<file path="src/rtl/hazard_ctrl_pkg.sv">
// Shared pipeline definitions for the hazard controller.
// Holds the FSM state encoding and the timing/width defaults.
package hazard_ctrl_pkg;

    typedef enum logic [1:0] {
        ST_RUN        = 2'd0,
        ST_LOAD_STALL = 2'd1,
        ST_MEM_WAIT   = 2'd2,
        ST_FLUSH      = 2'd3
    } hz_state_e;

    localparam int TIMEOUT_CYC_DEF = 255;
    localparam int CNT_W_DEF       = 16;
    localparam int WAIT_W_MIN      = 8;

endpackage

</file>
<file path="src/rtl/hazard_ctrl_if.sv">
// Pipeline <-> hazard controller bundle.
// The pipeline (master) reports its stage contents; the hazard controller (slave) returns the stage enables.
interface hazard_ctrl_if;

    logic [4:0] id_rs1;
    logic [4:0] id_rs2;
    logic       id_use_rs1;
    logic       id_use_rs2;
    logic       ex_mem_read;
    logic [4:0] ex_rd;
    logic       mem_branch_taken;
    logic       mem_req;
    logic       dmem_ready;

    logic       pc_write;
    logic       if_id_write;
    logic       id_ex_write;
    logic       ex_mem_write;
    logic       id_ex_bubble;
    logic       mem_wb_bubble;
    logic       if_id_flush;
    logic       id_ex_flush;
    logic       ex_mem_flush;
    logic       pc_src;

    modport master (
        output id_rs1, id_rs2, id_use_rs1, id_use_rs2, ex_mem_read, ex_rd,
               mem_branch_taken, mem_req, dmem_ready,
        input  pc_write, if_id_write, id_ex_write, ex_mem_write, id_ex_bubble,
               mem_wb_bubble, if_id_flush, id_ex_flush, ex_mem_flush, pc_src
    );

    modport slave (
        input  id_rs1, id_rs2, id_use_rs1, id_use_rs2, ex_mem_read, ex_rd,
               mem_branch_taken, mem_req, dmem_ready,
        output pc_write, if_id_write, id_ex_write, ex_mem_write, id_ex_bubble,
               mem_wb_bubble, if_id_flush, id_ex_flush, ex_mem_flush, pc_src
    );

endinterface

</file>
<file path="src/rtl/hazard_detect.sv">
// Combinational load-use comparator: a load in EX whose destination is read by the instruction in ID.
module hazard_detect (
    input  logic       ex_mem_read,
    input  logic [4:0] ex_rd,
    input  logic [4:0] id_rs1,
    input  logic [4:0] id_rs2,
    input  logic       id_use_rs1,
    input  logic       id_use_rs2,
    output logic       load_use
);

    logic rs1_hit;
    logic rs2_hit;

    // x0 is hardwired to zero, so a load targeting it can never feed a consumer.
    always_comb begin
        rs1_hit  = id_use_rs1 & (ex_rd == id_rs1);
        rs2_hit  = id_use_rs2 & (ex_rd == id_rs2);
        load_use = ex_mem_read & (ex_rd != 5'd0) & (rs1_hit | rs2_hit);
    end

endmodule

</file>
<file path="src/rtl/hazard_ctrl.sv">
// Pipeline hazard controller: arbitrates memory wait > taken branch > load-use into stage
// enables, tracks the winning event in a small FSM and keeps stall/flush/timeout statistics.
module hazard_ctrl
    import hazard_ctrl_pkg::*;
#(
    parameter int TIMEOUT_CYC = TIMEOUT_CYC_DEF,
    parameter int CNT_W       = CNT_W_DEF
) (
    input  logic             clk,
    input  logic             reset,
    hazard_ctrl_if.slave     hz,
    output logic [1:0]       state,
    output logic [CNT_W-1:0] stall_cnt,
    output logic [CNT_W-1:0] flush_cnt,
    output logic             mem_timeout
);

    localparam int WAIT_W = ($clog2(TIMEOUT_CYC + 1) > WAIT_W_MIN) ?
                            $clog2(TIMEOUT_CYC + 1) : WAIT_W_MIN;
    localparam logic [WAIT_W-1:0] WAIT_LIMIT = WAIT_W'(TIMEOUT_CYC);

    hz_state_e         state_q, state_d;
    logic [WAIT_W-1:0] wait_cnt_q, wait_cnt_d;
    logic [CNT_W-1:0]  stall_cnt_q, stall_cnt_d;
    logic [CNT_W-1:0]  flush_cnt_q, flush_cnt_d;
    logic              mem_timeout_q, mem_timeout_d;

    logic load_use;
    logic mem_wait_act;
    logic branch_act;
    logic load_act;

    hazard_detect u_detect (
        .ex_mem_read (hz.ex_mem_read),
        .ex_rd       (hz.ex_rd),
        .id_rs1      (hz.id_rs1),
        .id_rs2      (hz.id_rs2),
        .id_use_rs1  (hz.id_use_rs1),
        .id_use_rs2  (hz.id_use_rs2),
        .load_use    (load_use)
    );

    // Exactly one event acts per cycle; all are masked while reset is asserted.
    // The slot behind a flush is a bubble, so a branch seen in FLUSH is stale.
    always_comb begin
        mem_wait_act = reset & hz.mem_req & ~hz.dmem_ready;
        branch_act   = reset & ~mem_wait_act & hz.mem_branch_taken & (state_q != ST_FLUSH);
        load_act     = reset & ~mem_wait_act & ~branch_act & load_use;
    end

    assign hz.pc_write      = ~(mem_wait_act | load_act);
    assign hz.if_id_write   = ~(mem_wait_act | load_act);
    assign hz.id_ex_write   = ~mem_wait_act;
    assign hz.ex_mem_write  = ~mem_wait_act;
    assign hz.id_ex_bubble  = load_act;
    assign hz.mem_wb_bubble = mem_wait_act;
    assign hz.if_id_flush   = branch_act;
    assign hz.id_ex_flush   = branch_act;
    assign hz.ex_mem_flush  = branch_act;
    assign hz.pc_src        = branch_act;

    always_comb begin
        state_d       = ST_RUN;
        wait_cnt_d    = '0;
        stall_cnt_d   = stall_cnt_q;
        flush_cnt_d   = flush_cnt_q;
        mem_timeout_d = mem_timeout_q;

        if (mem_wait_act) begin
            state_d = ST_MEM_WAIT;
        end else if (branch_act) begin
            state_d = ST_FLUSH;
        end else if (load_act) begin
            state_d = ST_LOAD_STALL;
        end

        if (mem_wait_act) begin
            wait_cnt_d = (&wait_cnt_q) ? wait_cnt_q : wait_cnt_q + 1'b1;
            if (wait_cnt_d >= WAIT_LIMIT) begin
                mem_timeout_d = 1'b1;
            end
        end

        if ((mem_wait_act | load_act) && !(&stall_cnt_q)) begin
            stall_cnt_d = stall_cnt_q + 1'b1;
        end
        if (branch_act && !(&flush_cnt_q)) begin
            flush_cnt_d = flush_cnt_q + 1'b1;
        end
    end

    always_ff @(posedge clk) begin
        if (!reset) begin
            state_q       <= ST_RUN;
            wait_cnt_q    <= '0;
            stall_cnt_q   <= '0;
            flush_cnt_q   <= '0;
            mem_timeout_q <= 1'b0;
        end else begin
            state_q       <= state_d;
            wait_cnt_q    <= wait_cnt_d;
            stall_cnt_q   <= stall_cnt_d;
            flush_cnt_q   <= flush_cnt_d;
            mem_timeout_q <= mem_timeout_d;
        end
    end

    assign state       = state_q;
    assign stall_cnt   = stall_cnt_q;
    assign flush_cnt   = flush_cnt_q;
    assign mem_timeout = mem_timeout_q;

endmodule

</file>
<file path="src/flat_wrapper.sv">
// flat-port wrapper written by rule: the top's interface ports become plain ports
module hazard_ctrl_flat import hazard_ctrl_pkg::*;
#(
    parameter int TIMEOUT_CYC = TIMEOUT_CYC_DEF,
    parameter int CNT_W       = CNT_W_DEF
)
  (clk, reset, state, stall_cnt, flush_cnt, mem_timeout, hz_id_rs1, hz_id_rs2, hz_id_use_rs1, hz_id_use_rs2, hz_ex_mem_read, hz_ex_rd, hz_mem_branch_taken, hz_mem_req, hz_dmem_ready, hz_pc_write, hz_if_id_write, hz_id_ex_write, hz_ex_mem_write, hz_id_ex_bubble, hz_mem_wb_bubble, hz_if_id_flush, hz_id_ex_flush, hz_ex_mem_flush, hz_pc_src);
  hazard_ctrl_if hz_i ();
  input  logic clk;
  input  logic reset;
  output logic [1:0] state;
  output logic [CNT_W-1:0] stall_cnt;
  output logic [CNT_W-1:0] flush_cnt;
  output logic mem_timeout;
  input wire logic [$bits(hz_i.id_rs1)-1:0] hz_id_rs1;
  input wire logic [$bits(hz_i.id_rs2)-1:0] hz_id_rs2;
  input wire logic [$bits(hz_i.id_use_rs1)-1:0] hz_id_use_rs1;
  input wire logic [$bits(hz_i.id_use_rs2)-1:0] hz_id_use_rs2;
  input wire logic [$bits(hz_i.ex_mem_read)-1:0] hz_ex_mem_read;
  input wire logic [$bits(hz_i.ex_rd)-1:0] hz_ex_rd;
  input wire logic [$bits(hz_i.mem_branch_taken)-1:0] hz_mem_branch_taken;
  input wire logic [$bits(hz_i.mem_req)-1:0] hz_mem_req;
  input wire logic [$bits(hz_i.dmem_ready)-1:0] hz_dmem_ready;
  output wire logic [$bits(hz_i.pc_write)-1:0] hz_pc_write;
  output wire logic [$bits(hz_i.if_id_write)-1:0] hz_if_id_write;
  output wire logic [$bits(hz_i.id_ex_write)-1:0] hz_id_ex_write;
  output wire logic [$bits(hz_i.ex_mem_write)-1:0] hz_ex_mem_write;
  output wire logic [$bits(hz_i.id_ex_bubble)-1:0] hz_id_ex_bubble;
  output wire logic [$bits(hz_i.mem_wb_bubble)-1:0] hz_mem_wb_bubble;
  output wire logic [$bits(hz_i.if_id_flush)-1:0] hz_if_id_flush;
  output wire logic [$bits(hz_i.id_ex_flush)-1:0] hz_id_ex_flush;
  output wire logic [$bits(hz_i.ex_mem_flush)-1:0] hz_ex_mem_flush;
  output wire logic [$bits(hz_i.pc_src)-1:0] hz_pc_src;
  assign hz_i.id_rs1 = hz_id_rs1;
  assign hz_i.id_rs2 = hz_id_rs2;
  assign hz_i.id_use_rs1 = hz_id_use_rs1;
  assign hz_i.id_use_rs2 = hz_id_use_rs2;
  assign hz_i.ex_mem_read = hz_ex_mem_read;
  assign hz_i.ex_rd = hz_ex_rd;
  assign hz_i.mem_branch_taken = hz_mem_branch_taken;
  assign hz_i.mem_req = hz_mem_req;
  assign hz_i.dmem_ready = hz_dmem_ready;
  assign hz_pc_write = hz_i.pc_write;
  assign hz_if_id_write = hz_i.if_id_write;
  assign hz_id_ex_write = hz_i.id_ex_write;
  assign hz_ex_mem_write = hz_i.ex_mem_write;
  assign hz_id_ex_bubble = hz_i.id_ex_bubble;
  assign hz_mem_wb_bubble = hz_i.mem_wb_bubble;
  assign hz_if_id_flush = hz_i.if_id_flush;
  assign hz_id_ex_flush = hz_i.id_ex_flush;
  assign hz_ex_mem_flush = hz_i.ex_mem_flush;
  assign hz_pc_src = hz_i.pc_src;
  hazard_ctrl #(.TIMEOUT_CYC(TIMEOUT_CYC), .CNT_W(CNT_W)) u_core (.clk(clk), .reset(reset), .hz(hz_i), .state(state), .stall_cnt(stall_cnt), .flush_cnt(flush_cnt), .mem_timeout(mem_timeout));
endmodule
</file>
<file path="config.mk">
export PLATFORM = asap7
export DESIGN_NAME = hazard_ctrl_flat
export DESIGN_NICKNAME = d
export VERILOG_FILES = /design/src/rtl/hazard_ctrl_pkg.sv /design/src/rtl/hazard_ctrl_if.sv /design/src/rtl/hazard_detect.sv /design/src/rtl/hazard_ctrl.sv /design/src/flat_wrapper.sv
export SDC_FILE = /design/constraint.sdc
export NUM_CORES = 1
export LEC_CHECK = 0
export BUFFER_PORTS_ARGS = -buffer_cell BUFx2_ASAP7_75t_R
export CAP_MARGIN = 15
export CORE_ASPECT_RATIO = 1.4
export CORE_UTILIZATION = 48
export CORNER = BC
export DETAILED_ROUTE_END_ITERATION = 8
export PLACE_DENSITY = 0.73
export SKIP_CTS_REPAIR_TIMING = 1
export SLEW_MARGIN = 40
export SYNTH_ARGS = -nofsm -noshare
export SYNTH_HDL_FRONTEND = slang
export SYNTH_SLANG_ARGS = --single-unit
</file>
<file path="constraint.sdc">
# times in ps, capacitances in fF
create_clock -name clk -period 236 [get_ports clk]
set_clock_uncertainty 10 [all_clocks]
set_input_delay 47.2 -clock clk [delete_from_list [all_inputs] [get_ports clk]]
set_output_delay 47.2 -clock clk [all_outputs]
set_load 10 [all_outputs]
</file>
==> flow_metrics.env, run 1 <==
export IMPL_status="finished, violations left"
export IMPL_violations="setup timing"
export IMPL_finalWirelength_um=642
export IMPL_cts_buffers=5
export IMPL_setup_viol=12
export IMPL_hold_viol=0
export IMPL_clock_tree_root_cell="BUFx2"
export IMPL_layout_setup_ws_ps=-14.2
export IMPL_synth_xor_area_share=0.0777
export IMPL_ys_warn_count=1
export IMPL_initial_core_util=0.488
export IMPL_io_pins=68
export IMPL_synth_comb_area_leader="simple AND/OR/NAND/NOR gates"
export IMPL_synthTopCellsByCount="INVx1 (47), DFFHQNx1 (43), OR3x1 (18), OAI21x1 (17), AND3x1 (16)"
export IMPL_max_clock_freq_mhz=4000
export IMPL_post_route_min_period_ps=250
export IMPL_slowest_stage="DFFHQNx1"
export IMPL_ys_seq_elements=43
export IMPL_num_vias=2619
export IMPL_drt_iter0_drc=36
export IMPL_cts_sinks=43
export IMPL_synth_top_cell_by_area="DFFHQNx1"
export IMPL_hold_depth=1
export IMPL_yosys_most_used_dff="DFFHQNx1"
export IMPL_m2_usage=0.142
export IMPL_synth_nets=291
export IMPL_drtPass1Iterations=4
export IMPL_cts_tree="done"
export IMPL_power_total_uw=478
export IMPL_layout_drive_gt1_share=0.523
export IMPL_slew_violations=0
export IMPL_grt_util_m4=0.0417
export IMPL_yosys_cell_types_count=29
export IMPL_grt_start_max_net_pins=16
export IMPL_diodes=0
export IMPL_routed_via_density=5.74
export IMPL_path_class="reg -> reg"
export IMPL_synth_most_common_cell="INVx1"
export IMPL_r2r_start="u_core.flush_cnt[4]"
export IMPL_design_final_nets=408
export IMPL_synth_compound_area_frac=0.186
export IMPL_grt_pass1_wl_um=1070
export IMPL_ant_nets=0
export IMPL_r2r_cells=7
export IMPL_coreArea_um2=67.7
export IMPL_leakage_nw=34.0
export IMPL_wl_per_cell_um=1.41
export IMPL_path_buf_inv=0
export IMPL_dp_hpwl_um=530
export IMPL_path_cells="OR5x1, OR4x1, OR4x1, OR3x2, OR3x1, XNOR2x2, AND2x2"
export IMPL_endpoint_kind="register"
export IMPL_cp_top_family="simple AND/OR/NAND/NOR gates"
export IMPL_hold_path_startpoint="u_core.mem_timeout"
export IMPL_clk_pin_slew_ps=26
export IMPL_synthTopCellsByArea="DFFHQNx1 (38%), XNOR2x2 (7.3%), INVx1 (6.2%)"
export IMPL_synth_avg_cell_area_um2=0.123
export IMPL_busiest_layer="M3"
export IMPL_slowest_delay_ps=41
export IMPL_yosysTopAreaCellShare=0.380
export IMPL_grt_pass1_vias=2585
export IMPL_path_common_cell="OR4x1"
export IMPL_die_width_um=9.01
export IMPL_ir_worst_vdd_mv=2.36
export IMPL_numPlacedInstances=437
export IMPL_grt_use_m3=0.164
export IMPL_clk_latency_ps=40
export IMPL_powerDensity_nw_per_um2=10600
export IMPL_cp_max_fo=5
export IMPL_synth_fa_ha_area_frac=0
export IMPL_gr_total_overflow=0
export IMPL_drc=0
export IMPL_grt_util_all_layers=0.0781
export IMPL_startpoint_type="register"
export IMPL_gp_congestion=0.524
export IMPL_tightest_slew_ps=36.0
export IMPL_synthCells=268
export IMPL_synth_simple_area_share=0.259
export IMPL_cp_required_ps=259
export IMPL_rows=36
export IMPL_ys_seq_area_frac=0.380
export IMPL_cap_violations=0
export IMPL_critPathLaunch="u_core.flush_cnt[4]"
export IMPL_arrival_ps=273
export IMPL_cts_buffer_depth=2
export IMPL_die_y_um=11.8
export IMPL_rsz0062_at_grt="true"
export IMPL_async_reset_ff_frac=0
export IMPL_stdcell_count=456
export IMPL_synth_area_um2=33.0
export IMPL_hold_class="reg -> reg"
export IMPL_area_growth_pct=37.2
export IMPL_dp_slack_ps=-18.5
export IMPL_cp_depth=7
export IMPL_dieArea_um2=106
export IMPL_slew_headroom=0.888
export IMPL_ctsHtreeMaxLevel=2
export IMPL_min_period_over_period=1.06
export IMPL_io_buffers=67
==> cell families after synthesis <==
family | after synthesis
simple gates | 92
buf+inv | 62
compound gates | 55
flops | 43
xor+xnor | 16
==> layout by cell type (no fill, tap or decap), types with 2 or more instances in the layout <==
master,count
OR5x1,4
BUFx2,66
OR2x2,8
AOI21x1,2
BUFx3,53
INVx1,47
NAND2x1,9
AND4x1,3
AND2x2,10
DFFHQNx1,43
XNOR2x2,15
AO21x1,6
OR4x1,7
AND3x1,15
OA21x2,14
NOR2x1,10
BUFx6f,11
OA211x2,14
OR2x4,2
OAI21x1,17
OR3x1,17
==> stage by stage <==
step	utilization	hold slack, ps	TNS, ps	cell area, um2
global route	0.669	28.7	-178	45.3
detailed placement	0.635	26.3	-156	43.0
floorplan	-	25.3	-259	33.7
global placement	0.635	26.3	-138	43.0
finish	0.669	26.7	-61.5	45.3
CTS	0.642	27.1	-103	43.4
==> per-layer routing <==
| layer | vias to the layer above | wire length, um |
|---|---|---|
| M5 | 0 | 27 |
| M6 | 0 | 0 |
| M3 | 118 | 326 |
| M2 | 1347 | 220 |
| M4 | 33 | 68 |
| M1 | 1121 | - |
| M7 | - | 0 |
==> final timing paths <==
path / end / slack (ps)
worst min register to register: u_core.mem_timeout / 27
worst min-delay path: u_core.mem_timeout / 27
worst max register to register: u_core.flush_cnt[13] / -14
worst max-delay path: u_core.flush_cnt[13] / -14
==> final cells by class <==
class | count | area [um2]
fillers | 407 | 22.4
multi-input cells | 163 | 17.4
flip-flops and latches | 43 | 12.5
repair buffers | 124 | 10.6
inverters | 48 | 2.17
well taps | 72 | 2.10
clock buffers | 6 | 0.437
==> worst reg2reg max path: cells and delay by family, from the launching register on <==
family	cells	stage delay, ps
xor+xnor	1	22
flops	1	41
simple gates	6	171
==> flip-flops by register name, indices dropped and copies added (netlist names) <==
| signal | count |
|---|---|
| u_core.wait_cnt_q | 8 |
| u_core.state | 2 |
| u_core.stall_cnt | 16 |
| u_core.flush_cnt | 16 |
| u_core.mem_timeout | 1 |
==> power by group <==
group	switching (mW)	internal, mW
clock network	0.0823	0.0342
registers	0.00162	0.276
logic	0.0440	0.0407
total	0.128	0.350
Note: power is estimated with default switching activity, not from simulation.
==> run 2, diff against run 1 <==
--- a/config.mk
+++ b/config.mk
@@ -8,12 +8,14 @@
 export BUFFER_PORTS_ARGS = -buffer_cell BUFx2_ASAP7_75t_R
 export CAP_MARGIN = 15
 export CORE_ASPECT_RATIO = 1.4
-export CORE_UTILIZATION = 48
+export CORE_UTILIZATION = 49
 export CORNER = BC
 export DETAILED_ROUTE_END_ITERATION = 8
-export PLACE_DENSITY = 0.73
+export PLACE_DENSITY = 0.74
 export SKIP_CTS_REPAIR_TIMING = 1
 export SLEW_MARGIN = 40
 export SYNTH_ARGS = -nofsm -noshare
 export SYNTH_HDL_FRONTEND = slang
+export SYNTH_HIERARCHICAL = 1
+export SYNTH_MINIMUM_KEEP_SIZE = 0
 export SYNTH_SLANG_ARGS = --single-unit
==> run 2 against run 1 <==
Net effect:
- the flow still finishes with violations (setup timing)
- final cell count is 10% lower
- die area is 0.41% lower
- non-clock buffer count is 43 lower
- sequential share of layout area is 1.6 points higher
- power is 7.0% higher
- cell area is 5.5% lower
- hold slack better by 0.28 ps
- critical endpoint is now hz_if_id_write
- largest cell class unchanged
==> flow_metrics.env, run 2 <==
export IMPL_startpoint_type="input port"
export IMPL_layout_drive_gt1_share=0.484
export IMPL_slew_violations=0
export IMPL_grt_pass1_wl_um=980
export IMPL_violations="setup timing"
export IMPL_path_class="in -> out"
export IMPL_ys_warn_count=34
export IMPL_synthCells=263
export IMPL_synth_area_um2=33.5
export IMPL_drt_iter0_drc=23
export IMPL_cts_sinks=43
export IMPL_finalWirelength_um=604
export IMPL_yosys_cell_types_count=30
export IMPL_setup_viol=10
export IMPL_power_total_uw=512
export IMPL_synthTopCellsByCount="INVx1 (44), DFFHQNx1 (43), XNOR2x2 (19), OA211x2 (17), AND2x2 (15)"
export IMPL_async_reset_ff_frac=0
export IMPL_cp_required_ps=179
export IMPL_clock_tree_root_cell="BUFx2"
export IMPL_synth_nets=286
export IMPL_synth_top_cell_by_area="DFFHQNx1"
export IMPL_leakage_nw=28.7
export IMPL_cap_violations=0
export IMPL_die_y_um=11.8
export IMPL_yosysTopAreaCellShare=0.374
export IMPL_internal_power_uw=381
export IMPL_io_buffers=67
export IMPL_seqPwrFrac=0.544
export IMPL_initial_core_util=0.513
export IMPL_final_cell_mix="BUFx2 (59), INVx1 (43), DFFHQNx1 (43)"
export IMPL_powerDensity_nw_per_um2=12000
export IMPL_max_clock_freq_mhz=3660
export IMPL_wl_per_cell_um=1.48
export IMPL_slowest_delay_ps=27
export IMPL_tightest_slew_ps=45.1
export IMPL_routed_via_density=5.94
export IMPL_synth_avg_cell_area_um2=0.127
export IMPL_synthTopCellsByArea="DFFHQNx1 (37%), XNOR2x2 (9.1%), OA211x2 (5.9%)"
export IMPL_dp_slack_ps=-57.8
export IMPL_numPlacedInstances=400
export IMPL_coreArea_um2=65.3
export IMPL_diodes=0
export IMPL_gr_total_overflow=0
export IMPL_synth_compound_area_frac=0.194
export IMPL_endpoint_kind="output port"
export IMPL_io_pins=68
export IMPL_cts_buffer_depth=2
export IMPL_ys_seq_elements=43
export IMPL_ctsHtreeMaxLevel=2
export IMPL_rows=35
export IMPL_slew_headroom=0.859
export IMPL_stdcell_count=409
export IMPL_hold_class="in -> reg"
export IMPL_post_route_min_period_ps=273
export IMPL_clk_latency_ps=40
export IMPL_path_cells="BUFx3, XNOR2x2, AND4x1, AND3x1, OA211x2, AND2x2, AO32x2, BUFx6f, INVx5, BUFx12f"
export IMPL_dp_hpwl_um=486
export IMPL_clkPwrFrac=0.303
export IMPL_synth_most_common_cell="INVx1"
export IMPL_yosys_most_used_dff="DFFHQNx1"
export IMPL_p_sw_uw=131
export IMPL_pwr_share_comb=0.153
export IMPL_drc=0
export IMPL_num_vias=2431
export IMPL_grt_util_all_layers=0.0709
export IMPL_synth_comb_area_leader="simple AND/OR/NAND/NOR gates"
export IMPL_synth_xor_area_share=0.100
export IMPL_p_sw_frac=0.255
export IMPL_cp_top_family="simple AND/OR/NAND/NOR gates"
export IMPL_grt_start_max_net_pins=16
export IMPL_drtPass1Iterations=4
export IMPL_dieArea_um2=106
export IMPL_layout_setup_ws_ps=-37.1
export IMPL_die_width_um=8.99
export IMPL_mostFrequentLayoutCell="BUFx2"
export IMPL_synth_fa_ha_area_frac=0
export IMPL_grt_pass1_vias=2437
export IMPL_synth_simple_area_share=0.242
export IMPL_hold_viol=0
export IMPL_clk_pin_slew_ps=28
export IMPL_path_buf_inv=4
export IMPL_gp_congestion=0.559
export IMPL_dr_wl_m3_um=302
export IMPL_utilization=0.655
export IMPL_cts_buffers=5
export IMPL_ir_worst_vdd_mv=2.91
export IMPL_status="finished, violations left"
export IMPL_min_period_over_period=1.16
export IMPL_design_final_nets=362
export IMPL_ys_seq_area_frac=0.374
export IMPL_arrival_ps=216
export IMPL_cp_max_fo=4
export IMPL_rsz0062_at_grt="true"
export IMPL_area_growth_pct=27.7
export IMPL_cts_tree="done"
export IMPL_slowest_stage="AO32x2"
export IMPL_wl_m2_um=221
export IMPL_wl_m4_um=36
export IMPL_ant_nets=0
==> run 2: changes by cell type after synthesis, sizes merged, moves of 3 or more <==
cell | before | now
AOI21 | 2 | 7
AND3 | 16 | 10
OA211 | 14 | 17
OAI21 | 17 | 13
OA21 | 14 | 6
AND2 | 10 | 15
XNOR2 | 15 | 19
OR4 | 8 | 4
OR3 | 18 | 14
==> run 2: worst paths after layout <==
| path | start | endpoint | slack (ps) | cells past startpoint |
|---|---|---|---|---|
| max | hz_id_rs1[4] | hz_if_id_write | -37 | 10 |
| min | hz_dmem_ready | u_core/wait_cnt_q[7] | 27 | 3 |
| max reg2reg | u_core/stall_cnt[8] | u_core/stall_cnt[3] | 20 | 6 |
| min reg2reg | u_core/stall_cnt[15] | u_core/stall_cnt[15] | 30 | 1 |
==> run 2: kinds of logic (layout without fill, tap and decap cells) <==
group | count (synthesis) | after routing
AOI/OAI and AO/OA | 55 | 55
DFF | 43 | 43
buffers and inverters | 58 | 134
xor gates and xnor gates | 21 | 21
and+or+nand+nor | 86 | 86
==> run 2: cell type report <==
cell class / instances / area, um2
Sequential cell: 43 / 12.5
Timing Repair Buffer: 81 / 7.41
Clock buffer: 7 / 0.714
Multi-Input combinational cell: 162 / 18.0
Inverter: 46 / 2.10
Tap cell: 70 / 2.04
Fill cell: 381 / 22.5
==> run 2: power by group through the flow <==
stage	combinational [mW]	clock, mW	sequential [mW]
finish	0.0781	0.155	0.279
global placement	0.0701	0	0.290
global route	0.0803	0.164	0.279
floorplan	0.0506	0	0.290
CTS	0.0705	0.158	0.279
detailed placement	0.0704	0	0.290
==> run 2: metal layers <==
layer  global-route usage  up-vias  share of wire
M7                      0        -              0
M6                      0        0              0
M5                 0.0356        0          0.071
M4                 0.0262       50          0.060
M3                  0.150      104           0.50
M2                  0.133     1250           0.37
M1                      -     1027              -
==> run 2: per-stage QoR <==
step           hold WS (ps)  cell area, um2  TNS [ps]
3_5_place_dp           28.6            40.8      -892
4_1_cts                26.0            41.5      -159
3_3_place_gp           28.1            40.8      -873
5_1_grt                25.3            42.8      -120
6_report               27.0            42.8     -96.0
2_1_floorplan          26.9            33.7      -408
==> run 2: worst reg2reg max path: stages (launching register included) <==
cell and delay, ps:
DFFHQNx1 50, OR4x1 35, OR5x1 41, OAI21x1 20
BUFx6f 20, BUFx3 14, OA211x2 19
==> run 3, diff against run 2 <==
--- a/config.mk
+++ b/config.mk
@@ -7,11 +7,13 @@
 export LEC_CHECK = 0
 export BUFFER_PORTS_ARGS = -buffer_cell BUFx2_ASAP7_75t_R
 export CAP_MARGIN = 15
+export CELL_PAD_IN_SITES_DETAIL_PLACEMENT = 2
+export CELL_PAD_IN_SITES_GLOBAL_PLACEMENT = 2
 export CORE_ASPECT_RATIO = 1.4
-export CORE_UTILIZATION = 49
+export CORE_UTILIZATION = 30
 export CORNER = BC
 export DETAILED_ROUTE_END_ITERATION = 8
-export PLACE_DENSITY = 0.74
+export PLACE_DENSITY = 0.73
 export SKIP_CTS_REPAIR_TIMING = 1
 export SLEW_MARGIN = 40
 export SYNTH_ARGS = -nofsm -noshare
==> run 3 against run 2 <==
Net effect:
- the flow still finishes with violations (setup timing)
- largest cell class unchanged
- clock power up 9%
- critical path depth did not move
- final cell count rose by 6.4%
- register-to-register slack improved by 6 ps
- global-route usage decreased by 0.93 points
- critical path type unchanged
- die area up 50%
==> flow_metrics.env, run 3 (same netlist as run 2, synthesis figures left out) <==
export IMPL_layout_setup_ws_ps=-39.3
export IMPL_grt_pass1_vias=2685
export IMPL_violations="setup timing"
export IMPL_dp_hpwl_um=625
export IMPL_dieArea_um2=159
export IMPL_wl_m2_um=289
export IMPL_io_buffers=67
export IMPL_utilization=0.397
export IMPL_drc=0
export IMPL_clock_tree_root_cell="BUFx4"
export IMPL_grt_start_max_net_pins=22
export IMPL_hold_end="u_core/stall_cnt[8]"
export IMPL_num_vias=2484
export IMPL_io_pins=68
export IMPL_cts_buffer_depth=2
export IMPL_cap_violations=0
export IMPL_hold_class="in -> reg"
export IMPL_slew_headroom=0.858
export IMPL_drt_iter0_drc=44
export IMPL_hold_depth=2
export IMPL_hold_path_startpoint="reset"
export IMPL_arrival_ps=218
export IMPL_die_width_um=10.9
export IMPL_r2r_start="u_core/stall_cnt[9]"
export IMPL_path_class="in -> out"
export IMPL_cts_tree="done"
export IMPL_dr_wl_m3_um=402
export IMPL_powerDensity_nw_per_um2=12100
export IMPL_clk_latency_ps=42
export IMPL_grt_pass1_wl_um=1270
export IMPL_final_cell_mix="BUFx2 (53), INVx1 (43), DFFHQNx1 (43)"
export IMPL_ctsHtreeMaxLevel=2
export IMPL_rr_endpoint="u_core/stall_cnt[3]"
export IMPL_post_route_min_period_ps=275
export IMPL_layout_drive_gt1_share=0.490
export IMPL_coreArea_um2=110
export IMPL_wl_m4_um=36
export IMPL_cp_max_fo=5
export IMPL_routed_via_density=5.71
export IMPL_status="finished, violations left"
export IMPL_area_growth_pct=30.2
export IMPL_rsz0062_at_grt="true"
export IMPL_diodes=0
export IMPL_leakage_nw=28.9
export IMPL_grt_util_all_layers=0.0616
export IMPL_slew_violations=0
export IMPL_design_final_nets=365
export IMPL_initial_core_util=0.305
export IMPL_wl_per_cell_um=1.79
export IMPL_r2r_cells=6
export IMPL_cts_buffers=5
export IMPL_hold_viol=0
export IMPL_clk_pin_slew_ps=18
export IMPL_rrSetupSlack_ps=26
export IMPL_startpoint_type="input port"
export IMPL_rows=46
export IMPL_setup_viol=3
export IMPL_tightest_slew_ps=45.5
export IMPL_max_clock_freq_mhz=3630
export IMPL_gr_total_overflow=0
export IMPL_ir_worst_vdd_mv=2.78
export IMPL_min_period_over_period=1.17
export IMPL_finalWirelength_um=779
export IMPL_setup_tns_final_ps=-90.1
export IMPL_die_y_um=14.5
export IMPL_cp_required_ps=179
export IMPL_drtPass1Iterations=3
export IMPL_mostFrequentLayoutCell="BUFx2"
export IMPL_gp_congestion=0.505
export IMPL_endpoint_kind="output port"
export IMPL_ant_nets=0
export IMPL_cts_sinks=43
-- run 3: cell types whose count changed in the layout (fill, tap and decap cells not counted) --
cell and change:
BUFx6f -3, BUFx4 +5, BUFx12 -1, BUFx3 +8
BUFx4f +1, BUFx2 -6
-- run 3: worst max path at each step --
stage | start | to | slack [ps]
floorplan | hz_ex_rd[3] | u_core/stall_cnt[5] | -34
global route | hz_ex_rd[2] | hz_if_id_write | -43
global placement | hz_ex_rd[3] | hz_if_id_write | -58
detailed placement | hz_ex_rd[3] | hz_pc_write | -59
finish | hz_id_rs1[2] | hz_if_id_write | -39
CTS | hz_ex_rd[3] | hz_pc_write | -59
-- run 3: worst max-delay path: stages --
cell and delay [ps]:
BUFx3 10, XNOR2x2 20, AND4x1 22, AND3x1 17
OA211x2 20, AND2x2 15, AO32x2 27, BUFx6f 16
INVx5 6, BUFx12f 14
-- run 3: layer usage --
metal,vias up,part of all wire,track usage
M1,1034,-,-
M6,0,0,0
M2,1311,0.37,0.121
M4,47,0.046,0.0194
M5,0,0.064,0.0306
M7,-,0,0
M3,92,0.52,0.128
-- run 3: power breakdown --
group / leakage (nW) / internal, mW / switching (mW) / total [mW]
clock network: 0.598 / 0.0767 / 0.0924 / 0.169
logic: 21.2 / 0.0374 / 0.0403 / 0.0777
registers: 7.08 / 0.276 / 0.00324 / 0.279
-- run 3: area by class of cell --
cell class | instances | area (um2)
Clock buffer | 8 | 0.816
Fill cell | 690 | 66.3
Inverter | 46 | 2.10
Multi-Input combinational cell | 162 | 18.0
Sequential cell | 43 | 12.5
Tap cell | 92 | 2.68
Timing Repair Buffer | 84 | 7.52
-- run 3: metrics by stage --
stage / instances / hold WS, ps / area (um2) / power, mW / setup WS, ps
2_1_floorplan: 263 / 26.9 / 33.7 / 0.340 / -34.1
3_3_place_gp: 425 / 29.1 / 41.6 / 0.360 / -57.6
3_5_place_dp: 425 / 29.3 / 41.6 / 0.361 / -58.8
4_1_cts: 433 / 14.6 / 42.4 / 0.523 / -59.1
5_1_grt: 435 / 14.2 / 43.7 / 0.541 / -43.2
6_report: 435 / 16.3 / 43.7 / 0.526 / -39.3
